## src/rtl/code_lock_pkg.sv

```systemverilog
// Shared types and sizing helpers for the keypad unlock sequencer.
package code_lock_pkg;

    typedef enum logic [2:0] {
        IDLE,
        ENTRY,
        CHECK,
        UNLOCK,
        LOCKOUT
    } lock_state_t;

    // Width of a down-counter able to hold the largest of the three load values.
    function automatic int timer_width(input int unlock_cyc, input int lock_cyc, input int entry_to);
        int m;
        m = unlock_cyc;
        if (lock_cyc > m) m = lock_cyc;
        if (entry_to > m) m = entry_to;
        return $clog2(m + 1);
    endfunction

endpackage

```

## src/rtl/lock_timer.sv

```systemverilog
// Loadable down-counter: load wins over count, decrements while en is high.
module lock_timer #(
    parameter int W = 7
) (
    input  logic         clk,
    input  logic         rst,
    input  logic         load,
    input  logic         en,
    input  logic [W-1:0] load_val,
    output logic [W-1:0] value,
    output logic         zero
);

    logic [W-1:0] value_reg;

    always_ff @(posedge clk or negedge rst) begin
        if (!rst) begin
            value_reg <= '0;
        end else if (load) begin
            value_reg <= load_val;
        end else if (en) begin
            value_reg <= value_reg - 1'b1;
        end
    end

    assign value = value_reg;
    assign zero  = (value_reg == '0);

endmodule

```

## src/rtl/code_lock_ctrl.sv

```systemverilog
// Frames keypad bits into fixed-length attempts for the "110" detector and
// sequences unlock, failure counting and timed lockout.
module code_lock_ctrl
    import code_lock_pkg::*;
#(
    parameter int FRAME_LEN  = 3,
    parameter int MAX_FAIL   = 3,
    parameter int UNLOCK_CYC = 16,
    parameter int LOCK_CYC   = 64,
    parameter int ENTRY_TO   = 32
) (
    input  logic                          clk,
    input  logic                          rst,
    input  logic                          bit_valid,
    input  logic                          bit_in,
    input  logic                          lock_req,
    input  logic                          pat_hit,
    output logic                          det_bit,
    output logic                          det_en,
    output logic                          det_clr,
    output logic                          unlock,
    output logic                          lockout,
    output logic                          alarm,
    output logic [$clog2(MAX_FAIL+1)-1:0] fail_cnt
);

    localparam int TW = timer_width(UNLOCK_CYC, LOCK_CYC, ENTRY_TO);
    localparam int FW = $clog2(MAX_FAIL + 1);
    localparam int CW = $clog2(FRAME_LEN + 1);

    lock_state_t   state_reg;
    logic [CW-1:0] bit_cnt_reg;
    logic [FW-1:0] fail_cnt_reg;
    logic          det_bit_reg, det_en_reg, det_clr_reg;
    logic          unlock_reg, lockout_reg, alarm_reg;

    // Timer 0 times UNLOCK/LOCKOUT, timer 1 is the inter-bit gap timer.
    logic [1:0]    tmr_load, tmr_en, tmr_zero;
    logic [TW-1:0] tmr_load_val [2];
    logic [TW-1:0] tmr_value    [2];

    logic bit_accept, frame_full, hold_last, gap_last;

    assign frame_full = (bit_cnt_reg == CW'(FRAME_LEN));
    assign bit_accept = bit_valid && ((state_reg == IDLE) || (state_reg == ENTRY && !frame_full));

    assign tmr_load[0]     = (state_reg == CHECK) && (pat_hit || fail_cnt_reg == FW'(MAX_FAIL - 1));
    assign tmr_load_val[0] = pat_hit ? TW'(UNLOCK_CYC) : TW'(LOCK_CYC);
    assign tmr_load[1]     = bit_accept;
    assign tmr_load_val[1] = TW'(ENTRY_TO);

    genvar gi;
    generate
        for (gi = 0; gi < 2; gi++) begin : g_timer
            // Counters run down to zero and rest there until the next load.
            assign tmr_en[gi] = !tmr_zero[gi];
            lock_timer #(.W(TW)) u_timer (
                .clk      (clk),
                .rst      (rst),
                .load     (tmr_load[gi]),
                .en       (tmr_en[gi]),
                .load_val (tmr_load_val[gi]),
                .value    (tmr_value[gi]),
                .zero     (tmr_zero[gi])
            );
        end
    endgenerate

    // Leaving on the edge where the count is 1 makes a load of N last N cycles.
    assign hold_last = (tmr_value[0] == TW'(1));
    assign gap_last  = (tmr_value[1] == TW'(1));

    always_ff @(posedge clk or negedge rst) begin
        if (!rst) begin
            state_reg    <= IDLE;
            bit_cnt_reg  <= '0;
            fail_cnt_reg <= '0;
            det_bit_reg  <= 1'b0;
            det_en_reg   <= 1'b0;
            det_clr_reg  <= 1'b1;
            unlock_reg   <= 1'b0;
            lockout_reg  <= 1'b0;
            alarm_reg    <= 1'b0;
        end else begin
            det_en_reg <= 1'b0;
            alarm_reg  <= 1'b0;
            if (bit_accept) begin
                det_en_reg  <= 1'b1;
                det_bit_reg <= bit_in;
            end
            case (state_reg)
                IDLE: begin
                    if (bit_valid) begin
                        bit_cnt_reg <= CW'(1);
                        det_clr_reg <= 1'b0;
                        state_reg   <= ENTRY;
                    end
                end
                ENTRY: begin
                    // A full frame waits one cycle so the detector result lines up with CHECK.
                    if (frame_full) begin
                        state_reg <= CHECK;
                    end else if (bit_valid) begin
                        bit_cnt_reg <= bit_cnt_reg + 1'b1;
                    end else if (gap_last) begin
                        bit_cnt_reg <= '0;
                        det_clr_reg <= 1'b1;
                        state_reg   <= IDLE;
                    end
                end
                CHECK: begin
                    bit_cnt_reg <= '0;
                    det_clr_reg <= 1'b1;
                    if (pat_hit) begin
                        fail_cnt_reg <= '0;
                        unlock_reg   <= 1'b1;
                        state_reg    <= UNLOCK;
                    end else if (fail_cnt_reg == FW'(MAX_FAIL - 1)) begin
                        fail_cnt_reg <= FW'(MAX_FAIL);
                        lockout_reg  <= 1'b1;
                        alarm_reg    <= 1'b1;
                        state_reg    <= LOCKOUT;
                    end else begin
                        fail_cnt_reg <= fail_cnt_reg + 1'b1;
                        state_reg    <= IDLE;
                    end
                end
                UNLOCK: begin
                    if (lock_req || hold_last) begin
                        unlock_reg <= 1'b0;
                        state_reg  <= IDLE;
                    end
                end
                LOCKOUT: begin
                    if (hold_last) begin
                        lockout_reg  <= 1'b0;
                        fail_cnt_reg <= '0;
                        state_reg    <= IDLE;
                    end
                end
                default: state_reg <= IDLE;
            endcase
        end
    end

    assign det_bit  = det_bit_reg;
    assign det_en   = det_en_reg;
    assign det_clr  = det_clr_reg;
    assign unlock   = unlock_reg;
    assign lockout  = lockout_reg;
    assign alarm    = alarm_reg;
    assign fail_cnt = fail_cnt_reg;

endmodule

```

## config.mk

```make
export PLATFORM = ihp-sg13g2
export DESIGN_NAME = code_lock_ctrl
export DESIGN_NICKNAME = d
export VERILOG_FILES = /design/src/rtl/code_lock_pkg.sv /design/src/rtl/lock_timer.sv /design/src/rtl/code_lock_ctrl.sv
export SDC_FILE = /design/constraint.sdc
export NUM_CORES = 1
export LEC_CHECK = 0
export BUFFER_PORTS_ARGS = -buffer_cell sg13g2_buf_4
export CORE_UTILIZATION = 53
export DETAILED_ROUTE_END_ITERATION = 7
export PLACE_DENSITY = 0.8
export RECOVER_POWER = 25
export SETUP_SLACK_MARGIN = 0.15
export SYNTH_ARGS = -nofsm -noshare
export SYNTH_HDL_FRONTEND = slang
export SYNTH_SLANG_ARGS = --single-unit
```

## constraint.sdc

```tcl
create_clock -name clk -period 0.94 [get_ports clk]
set_input_delay 0.094 -clock clk [delete_from_list [all_inputs] [get_ports clk]]
set_output_delay 0.094 -clock clk [all_outputs]
set_load 0.03 [all_outputs]
```

After elaboration in Yosys (flattened, before gate mapping)
Cells that the tools add are included.

Register bits: 27. Output and inout bits: 8. Logic and storage cells: 95. Bits of input ports: 6.

Multiplexer cells: 39. Add/subtract/negate cells: 4. Reductions and logical operators: 19. Eq/ne operators: 22.

Operator list (count): $mux 7 (5); $mux 3 (8); $ne 2x2->1 const B (9); $pmux 3 s5 (1); $eq 7x1->1 const B (2); $logic_not 7->1 (2); $mux 2 (7); $sub 7x1->7 const B (2); $mux 1 (13); $reduce_and 5->1 (2); $ne 3x3->1 const B (3); $reduce_and 4->1 (2); $eq 3x2->1 const B (2); $pmux 2 s3 (1); $add 2x1->2 const B (2); $eq 2x2->1 const B (2); $ne 2x1->1 const B (2); $pmux 1 s2 (2); $pmux 2 s2 (1); $reduce_bool 2->1 (2); $eq 3x1->1 const B (1); $eq 3x3->1 const B (1); $logic_and 1x1->1 (3); $logic_not 3->1 (1); other kinds (6) (8).

Longest topological paths before layout
Gate-level depths: netlist (run 1).

Depth after elaboration: 6. Depth in mapped cells: 5. Mapped depth without buffers: 4.

Modules after synthesis
A second synthesis (run 1) with hierarchy kept.

Cell total of the unflattened synthesis: 173. Area total of the unflattened synthesis: 2748.7 µm².

By module, submodules not included: code_lock_ctrl (times used 1, seq. area each 636.9 µm², cells each 97, area each 1431.5 µm²); lock_timer (times used 2, seq. area each 342.9 µm², cells each 38, area each 658.6 µm²).

Worst setup path before layout (run 1)
No wires, ideal clock.

Path kind: reg-to-reg. Start point: reg g_timer[1].u_timer.value_reg[4]. End point: reg bit_cnt_reg[0]. Stages on the path, launching flop included: 5. Buffers on the path: 0. Path slack: -0.049 ns. Data required time: 0.818 ns. Period minus slack after synthesis: 0.989 ns. Setup time: 0.122 ns. Arrival time: 0.868 ns. Cells stage by stage: dfrbpq_1 -> nor3_2 -> nand4_1 -> a221oi_1 -> mux2_1.

Word-level cells in the longest chain between the ends: 3.

Ends and longest elaborated chain: from (decl) (line lock_timer.sv:14) `logic [W-1:0] value_reg;`; from (signal assigned) (line lock_timer.sv:20) `value_reg <= load_val;`; from (signal assigned) (line lock_timer.sv:22) `value_reg <= value_reg - 1'b1;`; $eq 7x1->1 (line code_lock_ctrl.sv:71) `assign gap_last = (tmr_value[1] == TW'(1));`; $ne 3x3->1 (no source line); $reduce_and 4->1 (no source line); to (signal assigned) (line code_lock_ctrl.sv:104) `bit_cnt_reg <= bit_cnt_reg + 1'b1;`; to (decl) (line code_lock_ctrl.sv:32) `logic [CW-1:0] bit_cnt_reg;`.

Every way passes these cells. A chain may end at the register's enable or synchronous reset.

Final worst setup path (run 1)
Start point: reg state_reg[0]. End point: reg det_clr_reg, in the netlist det_clr.

Word-level cells in the longest chain between the ends: 3. Elaborated cells on any way between the ends: 10. Those cells by class: eq/ne (6); mux (1); reduce/logical (3).

Ends and longest elaborated chain: from (decl) (line code_lock_ctrl.sv:31) `lock_state_t state_reg;`; from (signal assigned) (line code_lock_ctrl.sv:75) `state_reg <= IDLE;`; from (signal assigned) (line code_lock_ctrl.sv:96) `state_reg <= ENTRY;`; from (signal assigned) (line code_lock_ctrl.sv:102) `state_reg <= CHECK;`; $eq 3x1->1 (tied with other cells) (line code_lock_ctrl.sv:91) `case (state_reg)`; $ne 2x2->1 (no source line) or $reduce_bool 3->1 (tied branches); $reduce_and 5->1 (no source line); to (signal assigned) (line code_lock_ctrl.sv:95) `det_clr_reg <= 1'b0;`; to (signal assigned) (line code_lock_ctrl.sv:107) `det_clr_reg <= 1'b1;`; to (signal assigned) (line code_lock_ctrl.sv:113) `det_clr_reg <= 1'b1;`; to (decl) (line code_lock_ctrl.sv:34) `logic det_bit_reg, det_en_reg, det_clr_reg;`.

Parallel ways exist; a longest one is shown, timed or not.

==> summary.txt, run 1 <==
Run status
  – Status: finished, final reports clean

Power
  – PnR Total Power: 0.00520 W
  – P_sw: 0.00167 W
  – Internal power: around 0.0035 W
  – Clock power share: 0.091
  – Worst VDD drop: roughly 21 mV
  – LEAKAGE: 108 nW
  – PD cells: 1480 nW/um^2
  – Switching Share: 0.322
  – Seq pwr share: 0.459
  – Part of the power in combinational logic: 0.450

Drt
  – Final WL: about 5200 microns
  – Via/cell ratio: 6.14
  – DRT antenna net count: 0
  – First DRT Iteration DRCs: between 90 and 100
  – Routed length per instance: 22.0 microns
  – Vias: between 1000 and 1500
  – Drt pass-1 iters: 4
  – DRC Markers: 0

Synth
  – Dominant cells by area after synthesis: dfrbpq_1 (50%), o21ai_1 (5.4%), a21oi_1 (4.8%), nor3_1 (3.7%), nor2_1 (3.5%)
  – Area leader, netlist: dfrbpq_1
  – Mapped Area: approximately 2700 sq um
  – Gate Count Post-Synth: between 150 and 200
  – Post-synth top cells: dfrbpq_1 (27), o21ai_1 (16), a21oi_1 (14)
  – Most common cell in the netlist: dfrbpq_1
  – Primary FF master, synth: dfrbpq_1
  – FF+latch count, synth: 27
  – Post-synth net total: 170
  – Syn_area_per_cell: around 16 sq um
  – Top cell type's share of synthesized area: 0.497
  – Netlist cell types: 31
  – Post-synthesis sequential area ratio: 0.497
  – YS warnings: 1

Critical path
  – CP cell instances: nor2b_2, nand2_2, a221oi_1, buf_2, a221oi_1
  – Critical Path End Type: flip-flop
  – Cell repeated most along the worst path: a221oi_1
  – CP Class: reg2reg
  – Crit-path leading delay family: compound AO/OA/AOI/OAI gates
  – Worst path bufs/invs: 1
  – WP data arrival: around 1 ns
  – Critical path's slowest cell: dfrbpq_2
  – CP required: a little over 1 ns
  – Largest fanout on the critical path: 5
  – Critical Path Max Stage Delay: roughly 0.21 ns
  – Worst setup SP type: flip-flop

Place
  – Port bufs: 13
  – HPWL after DPL: roughly 3700 microns
  – Placer Congestion: roughly 0.47
  – Placed Cells incl. Taps: between 200 and 250

Floorplanning
  – Die area: 11200 sq um
  – FP Rows: 18
  – Top Ports: 14
  – Core Region: a little under 5000 sq um
  – Die width: between 100 and 150 microns
  – Starting Density: 0.555
  – Tap Cells: 0
  – Overall die height: roughly 110 microns

Timing
  – Clock Skews: 0.00569 ns
  – Slew @ Worst Pin: around 0.24 ns
  – Pins over their fanout limit: 0
  – Count of pins over their slew limit: 0
  – Crit share post-route: 0.999
  – Final-report hold violation count: 0
  – Worst rel slew slack: 0.906
  – Minimum clock period: about 0.94 ns
  – RSZ-0062 raised after global routing: yes
  – Final setup fails: 0
  – Peak Freq: approximately 1100 MHz

Global routing
  – Largest net degree at the start of global routing: 9
  – Initial antenna violation count: 0
  – First-pass GRT wire length: approximately 8400 microns
  – Vias in the first global route: about 1400
  – Metal3 usage in global routing: 0.0954
  – GRT Metal2 Usage: 0.192
  – Busiest metal layer after global routing: Metal2
  – GRT Util Overall: 0.0689
  – GR Overflow Total: 0
  – Metal4 Track Usage GR: 0.000877

Cells and area
  – Non-filler cells, final: roughly 240
  – Number of flip-flops in the largest register: 14
  – Diode count: 0
  – Fraction of layout cells with a size suffix above 1: 0.338
  – Post-layout net count: around 240
  – P&R area growth vs syn: 32.2%

Clocking
  – Cts hold-fix bufs: 0
  – Root buf cell: buf_4
  – CTS tree: done
  – Inserted Clock Buffers: 5
  – Clock sink count: 27
  – Clock Latency Late Sink: roughly 0.2 ns
  – Worst-path clk slew: about 0.05 ns
  – Max clock buf depth: 2
  – H-tree levels: 2

Hold path
  – HP Class: in2reg

Job
  – Max_cap viols: 0
==> cells in the final DEF, fill, tap and decap left out, types with 5 or more instances in the layout <==
master and n:
buf_4 17, a21oi_2 7, dfrbpq_2 13, a22oi_1 5
nor2_1 9, o21ai_1 16, a21oi_1 8, nand4_1 5
buf_1 47, nor2_2 5, inv_1 11, buf_2 11
nor3_2 10, nand2_1 6, dfrbpq_1 14
==> repair_timing <==
item | CTS | global route
cloned | 0 | 0
gates resized for setup | 27 | 14
endpoints found under the setup margin | 27 | 27
setup buffers | 12 | 10
pin swaps | 16 | 8
==> metrics by stage <==
stage          instance area [sq um]  TNS (ns)   util  worst slack (ns)  hold slack [ns]
6_report                        3520         0  0.733          0.000666           0.0881
5_1_grt                         3520    -0.422  0.733           -0.0662           0.0663
4_1_cts                         3390         0  0.707           0.00633           0.0819
3_5_place_dp                    3080   -0.0131  0.642           -0.0131            0.293
3_3_place_gp                    3080         0  0.642            0.0117            0.290
2_1_floorplan                   2720   -0.0217      -           -0.0217            0.191
==> per-layer routing <==
metal	wire length, microns	up-vias
Metal5	0	-
Metal1	-	749
Metal2	2960	658
Metal3	2050	47
Metal4	197	0
==> final cells by class <==
cell class | count | area (sq um)
clock buffer | 7 | 87.1
clock inverter | 1 | 5.44
multi-input combinational | 119 | 1340
fill | 196 | 1280
sequential | 27 | 1350
inverter | 12 | 68.9
timing repair buffer | 71 | 671
==> worst paths after layout <==
kind,start,to,slack [ns],cells after the start
worst min register to register,bit_cnt_reg[1]$_DFFE_PN0P_,bit_cnt_reg[1]$_DFFE_PN0P_,0.31,2
worst max register to register,state_reg[0]$_DFFE_PN0P_,det_clr$_DFFE_PN1P_,0.0007,5
min in group asynchronous,rst,unlock$_DFFE_PN0P_,0.26,1
worst min-delay path,bit_in,det_bit$_DFFE_PN0P_,0.09,2
max in group asynchronous,rst,g_timer[1].u_timer.value[5]$_DFFE_PN0P_,0.41,2
worst max-delay path,state_reg[0]$_DFFE_PN0P_,det_clr$_DFFE_PN1P_,0.0007,5
==> cell families after synthesis <==
kind of cell / Yosys count / share of synthesized area
simple gates: 73 / 0.266
compound gates: 42 / 0.158
flops: 27 / 0.497
buf+inv: 18 / 0.0538
mux: 3 / 0.0204
xor+xnor: 1 / 0.00545
==> worst reg2reg max path: stages (launching register included) <==
cell	delay (ns)
dfrbpq_2	0.21
nor2b_2	0.13
nand2_2	0.07
a221oi_1	0.21
buf_2	0.13
a221oi_1	0.06
==> power by group through the flow <==
stage          logic, W  registers (W)  clock network [W]
4_1_cts         0.00217        0.00243           0.000479
2_1_floorplan   0.00121        0.00247                  0
3_5_place_dp    0.00180        0.00241                  0
3_3_place_gp    0.00173        0.00238                  0
5_1_grt         0.00255        0.00242           0.000522
6_report        0.00234        0.00238           0.000472
(Power assumes the default switching activity.)
==> inputs of run 2 (changes only) <==
--- a/config.mk
+++ b/config.mk
@@ -6,10 +6,10 @@
 export NUM_CORES = 1
 export LEC_CHECK = 0
 export BUFFER_PORTS_ARGS = -buffer_cell sg13g2_buf_4
-export CORE_UTILIZATION = 53
+export CORE_UTILIZATION = 54
+export CTS_BUF_LIST = sg13g2_buf_4
 export DETAILED_ROUTE_END_ITERATION = 7
-export PLACE_DENSITY = 0.8
-export RECOVER_POWER = 25
+export PLACE_DENSITY = 0.81
 export SETUP_SLACK_MARGIN = 0.15
 export SYNTH_ARGS = -nofsm -noshare
 export SYNTH_HDL_FRONTEND = slang
==> run 2 against run 1 <==
The flow now finishes with violations (setup timing). Maximum frequency down 6.8%. Clock power down 3%. Worst setup slack worse by 0.068 ns. Final cell count down 0.42%. Final area down 1.0%. Via count up 6.1%. First-iteration DRC count up 12%. Worst hold slack worse by 0.0025 ns.
==> summary.txt, run 2 (synthesis gave the netlist of run 1 again) <==
Critical path
  – WP data arrival: 1.07 ns
  – Worst setup SP type: flip-flop
  – CP required: 1.00 ns
  – R2r worst-path depth: 5
  – CP Class: reg2reg
  – Critical Path End Type: flip-flop
  – Largest fanout on the critical path: 2

Timing
  – Crit share post-route: 1.07
  – Slew @ Worst Pin: between 0.2 and 0.25 ns
  – RSZ-0062 raised after global routing: yes
  – Pins over their fanout limit: 0
  – Worst rel slew slack: 0.904
  – Final setup fails: 4
  – Minimum clock period: approximately 1.0 ns
  – Fin Setup TNS: -0.165 ns
  – Clock Skews: about 0.0055 ns
  – PnR worst setup slack: -0.0674 ns
  – Final-report hold violation count: 0
  – Hold slack final: 0.0856 ns
  – Count of pins over their slew limit: 0
  – Peak Freq: approximately 990 MHz

Cells and area
  – Fraction of layout cells with a size suffix above 1: 0.326
  – Post-layout net count: 241
  – Fillers: between 200 and 250
  – Non-filler cells, final: between 200 and 250
  – Most common cell after layout, fill and taps aside: buf_1
  – Diode count: 0
  – Number of flip-flops in the largest register: 14
  – Most frequent cells in the layout: buf_1 (44), buf_4 (19), o21ai_1 (16)
  – P&R area growth vs syn: 30.8%
  – Multi-input gate area in the final layout: 1320 sq um
  – Seq. cell area: between 1000 and 1500 sq um

Drt
  – Drt pass-1 iters: 4
  – Detailed-routed wire length on Metal4: roughly 370 microns
  – Vias: about 1500
  – First DRT Iteration DRCs: about 110
  – Metal2 WL: 2970 microns
  – DRC Markers: 0
  – DRT antenna net count: 0
  – Metal3 Routed Length: between 2000 and 2500 microns
  – Via/cell ratio: between 6 and 7
  – Final WL: ~5500 microns
  – Routed length per instance: 23.2 microns

Power
  – Part of the power in combinational logic: 0.442
  – LEAKAGE: between 100 and 150 nW
  – Clock power share: 0.089
  – PD cells: between 1000 and 1500 nW/um^2
  – Internal power: around 0.0035 W
  – P_sw: about 0.0017 W
  – Seq pwr share: 0.468
  – Switching Share: 0.327
  – PnR Total Power: approximately 0.0051 W
  – Worst VDD drop: between 15 and 20 mV

Floorplanning
  – Core Region: around 4700 sq um
  – Overall die height: between 100 and 150 microns
  – Top Ports: 14
  – Tap Cells: 0
  – FP Rows: 18
  – Die width: 105 microns
  – Die area: between 10000 and 15000 sq um
  – Starting Density: 0.562

Place
  – HPWL after DPL: between 3000 and 4000 microns
  – Port bufs: 13
  – Placer Congestion: roughly 0.47
  – Placed Cells incl. Taps: around 200

Clocking
  – Clock Latency Late Sink: ~0.20 ns
  – Inserted Clock Buffers: 5
  – Root buf cell: buf_4
  – Clock sink count: 27
  – Max clock buf depth: 2
  – H-tree levels: 2
  – Worst-path clk slew: around 0.05 ns
  – CTS tree: done

Global routing
  – GR Overflow Total: 0
  – Largest net degree at the start of global routing: 9
  – Vias in the first global route: 1451
  – Initial antenna violation count: 0
  – GRT Util Overall: 0.0716
  – First-pass GRT wire length: ~8700 microns

Run status
  – Failing checks: setup timing
  – Status: finished, violations left

Job
  – Max_cap viols: 0

Hold path
  – HP Class: in2async
run 2: changes by cell type in the layout (fill, tap and decap cells not counted), moves of 2 or more:
cell      delta
a21oi_2      -3
dfrbpq_2     +2
buf_4        +2
buf_1        -3
inv_1        +2
dfrbpq_1     -2
a21oi_1      +3
run 2: worst max-delay path, cell delays in order (launching register included):
cell and delay (ns):
dfrbpq_1 0.20, nor3_2 0.13, nand4_1 0.12, a221oi_1 0.22, buf_2 0.14, a221oi_1 0.07
run 2: power groups by stage:
| stage | logic, W | registers, W | clock network, W |
|---|---|---|---|
| 2_1_floorplan | 0.00121 | 0.00247 | 0 |
| 3_5_place_dp | 0.00171 | 0.00242 | 0 |
| 5_1_grt | 0.00247 | 0.00244 | 0.000532 |
| 4_1_cts | 0.00211 | 0.00244 | 0.000476 |
| 3_3_place_gp | 0.00165 | 0.00240 | 0 |
| 6_report | 0.00227 | 0.00241 | 0.000459 |
run 2: cell type report:
cell class | instances | share of cell area
flip-flops and latches | 27 | 0.387
clock buffers | 5 | 0.0208
clock inverters | 3 | 0.00469
multi-input cells | 119 | 0.378
inverters | 12 | 0.0198
repair buffers | 70 | 0.190
run 2: worst paths after layout:
path / startpoint / end / slack (ns)
min in group clk: bit_in / det_bit$_DFFE_PN0P_ / 0.09
hold reg to reg: lockout$_DFFE_PN0P_ / lockout$_DFFE_PN0P_ / 0.31
setup / recovery: g_timer[1].u_timer.value[6]$_DFFE_PN0P_ / det_clr$_DFFE_PN1P_ / -0.07
setup reg to reg: g_timer[1].u_timer.value[6]$_DFFE_PN0P_ / det_clr$_DFFE_PN1P_ / -0.07
hold / removal: rst / det_bit$_DFFE_PN0P_ / 0.09
max in group asynchronous: rst / alarm$_DFF_PN0_ / 0.55
run 2: metrics by stage:
stage	setup slack, ns	utilization	cell area (sq um)
2_1_floorplan	-0.0217	-	2720
3_3_place_gp	0.0334	0.633	3000
3_5_place_dp	-0.0212	0.633	3000
4_1_cts	-0.00951	0.710	3360
5_1_grt	-0.116	0.736	3480
6_report	-0.0674	0.736	3480
run 2: timing repair:
| item | 4_1_cts | 5_1_grt |
|---|---|---|
| pin swaps | 20 | 10 |
| hold buffers | 0 | 0 |
| setup endpoints to repair | 27 | 27 |
| setup buffers | 23 | 9 |
| gates resized for setup | 25 | 12 |
run 2: layer usage:
layer   up-vias  track usage  share of wire
Metal4        0      0.00178          0.068
Metal1      746            -              -
Metal2      725        0.196           0.54
Metal5        -            0              0
Metal3       71        0.101           0.39
==> inputs of run 3 (changes only) <==
--- a/config.mk
+++ b/config.mk
@@ -6,10 +6,10 @@
 export NUM_CORES = 1
 export LEC_CHECK = 0
 export BUFFER_PORTS_ARGS = -buffer_cell sg13g2_buf_4
-export CORE_UTILIZATION = 54
+export CORE_UTILIZATION = 30
 export CTS_BUF_LIST = sg13g2_buf_4
 export DETAILED_ROUTE_END_ITERATION = 7
-export PLACE_DENSITY = 0.81
+export PLACE_DENSITY = 0.49
 export SETUP_SLACK_MARGIN = 0.15
 export SYNTH_ARGS = -nofsm -noshare
 export SYNTH_HDL_FRONTEND = slang
==> constraint.sdc (replaced) <==
create_clock -name clk -period 1.04 [get_ports clk]
set_input_delay 0.104 -clock clk [delete_from_list [all_inputs] [get_ports clk]]
set_output_delay 0.104 -clock clk [all_outputs]
set_load 0.03 [all_outputs]
==> run 3 against run 2 <==
The flow now finishes without violations. Sequential power is 11% lower. Final area is 3.3% lower. Combinational power is 15% lower. Critical endpoint is now det_bit$_DFFE_PN0P_. Largest power group unchanged. Highest routed layer unchanged.
==> summary.txt, run 3 (synthesis gave the netlist of run 1 again) <==
Run status
  – Status: finished, final reports clean

Timing
  – Crit share post-route: 0.918
  – Fin Setup TNS: 0 ns
  – Final setup fails: 0
  – RSZ-0062 raised after global routing: yes
  – Count of pins over their slew limit: 0
  – Slew @ Worst Pin: between 0.2 and 0.25 ns
  – Final-report hold violation count: 0
  – Clock Skews: 0.00632 ns
  – Peak Freq: 1050 MHz
  – Pins over their fanout limit: 0
  – Minimum clock period: between 0.9 and 1 ns
  – Worst rel slew slack: 0.918
  – PnR worst setup slack: about 0.085 ns

Cells and area
  – P&R area growth vs syn: 26.4%
  – Most frequent cells in the layout: buf_1 (32), buf_4 (19), o21ai_1 (16), dfrbpq_1 (16)
  – Post-Route Utilization: 0.397
  – Most common cell after layout, fill and taps aside: buf_1
  – Non-filler cells, final: between 200 and 250
  – Post-layout net count: between 200 and 250
  – Number of flip-flops in the largest register: 14
  – Fraction of layout cells with a size suffix above 1: 0.276
  – Diode count: 0

Place
  – Placed Cells incl. Taps: roughly 200
  – Placer Congestion: between 0.4 and 0.5
  – Setup Slack @ Placement: 0.0444 ns
  – HPWL after DPL: between 3000 and 4000 microns
  – Port bufs: 13

Global routing
  – Busiest metal layer after global routing: Metal2
  – Initial antenna violation count: 0
  – GRT Metal2 Usage: 0.106
  – First-pass GRT wire length: roughly 7700 microns
  – Metal4 Track Usage GR: 0
  – Vias in the first global route: approximately 1300
  – GR Overflow Total: 0
  – GRT Util Overall: 0.0411
  – Largest net degree at the start of global routing: 9
  – Metal3 usage in global routing: 0.0634

Power
  – PD cells: roughly 1300 nW/um^2
  – Part of the power in combinational logic: 0.427
  – LEAKAGE: between 300 and 400 nW
  – Seq pwr share: 0.479
  – PnR Total Power: roughly 0.0045 W
  – Internal power: around 0.0031 W
  – Worst VDD drop: 7.20 mV
  – Switching Share: 0.308
  – Clock power share: 0.094
  – P_sw: between 0.001 and 0.0015 W

Clocking
  – H-tree levels: 2
  – CTS tree: done
  – Clock sink count: 27
  – Max clock buf depth: 2
  – Root buf cell: buf_4
  – Worst-path clk slew: 0.05 ns
  – Inserted Clock Buffers: 5
  – Clock Latency Late Sink: approximately 0.20 ns

Floorplanning
  – Core Region: about 8500 sq um
  – Tap Cells: 0
  – Top Ports: 14
  – Overall die height: 129 microns
  – Starting Density: 0.314
  – FP Rows: 24
  – Die area: 16700 sq um
  – Die width: about 130 microns

Critical path
  – Critical Path End Type: flip-flop
  – CP Class: reg2reg
  – WP data arrival: around 1.0 ns
  – R2r worst-path depth: 6
  – R2r endpoint: det_bit$_DFFE_PN0P_
  – CP required: 1.12 ns
  – Worst r2r src: state_reg[1]$_DFFE_PN0P_
  – Largest fanout on the critical path: 5
  – Reg2reg setup slack: roughly 0.085 ns
  – Worst setup SP type: flip-flop

Hold path
  – WHS Endpoint: det_bit$_DFFE_PN0P_
  – Hold_sp: bit_in
  – Worst hold stages: 2
  – HP Class: in2reg

Drt
  – Final WL: 4840 microns
  – Drt pass-1 iters: 4
  – Vias: 1332
  – First DRT Iteration DRCs: 46
  – DRC Markers: 0
  – DRT antenna net count: 0
  – Routed length per instance: 21.5 microns
  – Via/cell ratio: 5.92

Job
  – Max_cap viols: 0
==> run 3: worst max path at each step <==
stage | slack [ns] | to | start | cells past startpoint
2_1_floorplan | 0.08 | bit_cnt_reg[0]$_DFFE_PN0P_ | g_timer[1].u_timer.value[5]$_DFFE_PN0P_ | 4
3_3_place_gp | 0.04 | g_timer[1].u_timer.value[0]$_DFFE_PN0P_ | state_reg[1]$_DFFE_PN0P_ | 6
3_5_place_dp | 0.04 | g_timer[1].u_timer.value[0]$_DFFE_PN0P_ | state_reg[1]$_DFFE_PN0P_ | 6
4_1_cts | 0.09 | bit_cnt_reg[0]$_DFFE_PN0P_ | g_timer[1].u_timer.value[1]$_DFFE_PN0P_ | 4
5_1_grt | 0.002 | det_clr$_DFFE_PN1P_ | g_timer[1].u_timer.value[4]$_DFFE_PN0P_ | 5
6_report | 0.09 | det_bit$_DFFE_PN0P_ | state_reg[1]$_DFFE_PN0P_ | 6
==> run 3: repair_timing <==
action	CTS	global route
gates resized for setup	15	23
setup buffers	5	11
hold buffers	0	0
setup endpoints to repair	26	24
gates cloned	0	0
pin swaps	7	15
==> run 3: stage by stage <==
step	instance area (sq um)	hold slack, ns
3_5_place_dp	3000	0.299
5_1_grt	3370	0.0802
3_3_place_gp	3000	0.300
2_1_floorplan	2670	0.201
6_report	3370	0.0963
4_1_cts	3160	0.0866
==> run 3: metal layers <==
metal,routed length [microns],part of all wire
Metal3,2030,0.42
Metal5,0,0
Metal4,41,0.0085
Metal2,2760,0.57
==> run 3: power by group through the flow <==
stage                     registers (W)  clock network, W  logic [W]
after detailed placement        0.00215                 0    0.00156
after CTS                       0.00214          0.000445    0.00164
after floorplan                 0.00221                 0    0.00104
after global routing            0.00219          0.000475    0.00211
after global placement          0.00214                 0    0.00155
final                           0.00215          0.000423    0.00192
==> run 3: critical path, cell delays in order (launching register included) <==
cell and delay (ns):
dfrbpq_2 0.21, buf_1 0.09, buf_8 0.08, nor2b_2 0.08, nand2_2 0.07, a21oi_2 0.13, mux2_1 0.19
==> run 3: layout make-up <==
| class | instances | area [sq um] |
|---|---|---|
| fill | 555 | 5120 |
| sequential | 27 | 1340 |
| multi-input combinational | 119 | 1250 |
| timing repair buffer | 59 | 611 |
| clock buffer | 5 | 72.6 |
| inverter | 12 | 70.8 |
| clock inverter | 3 | 16.3 |
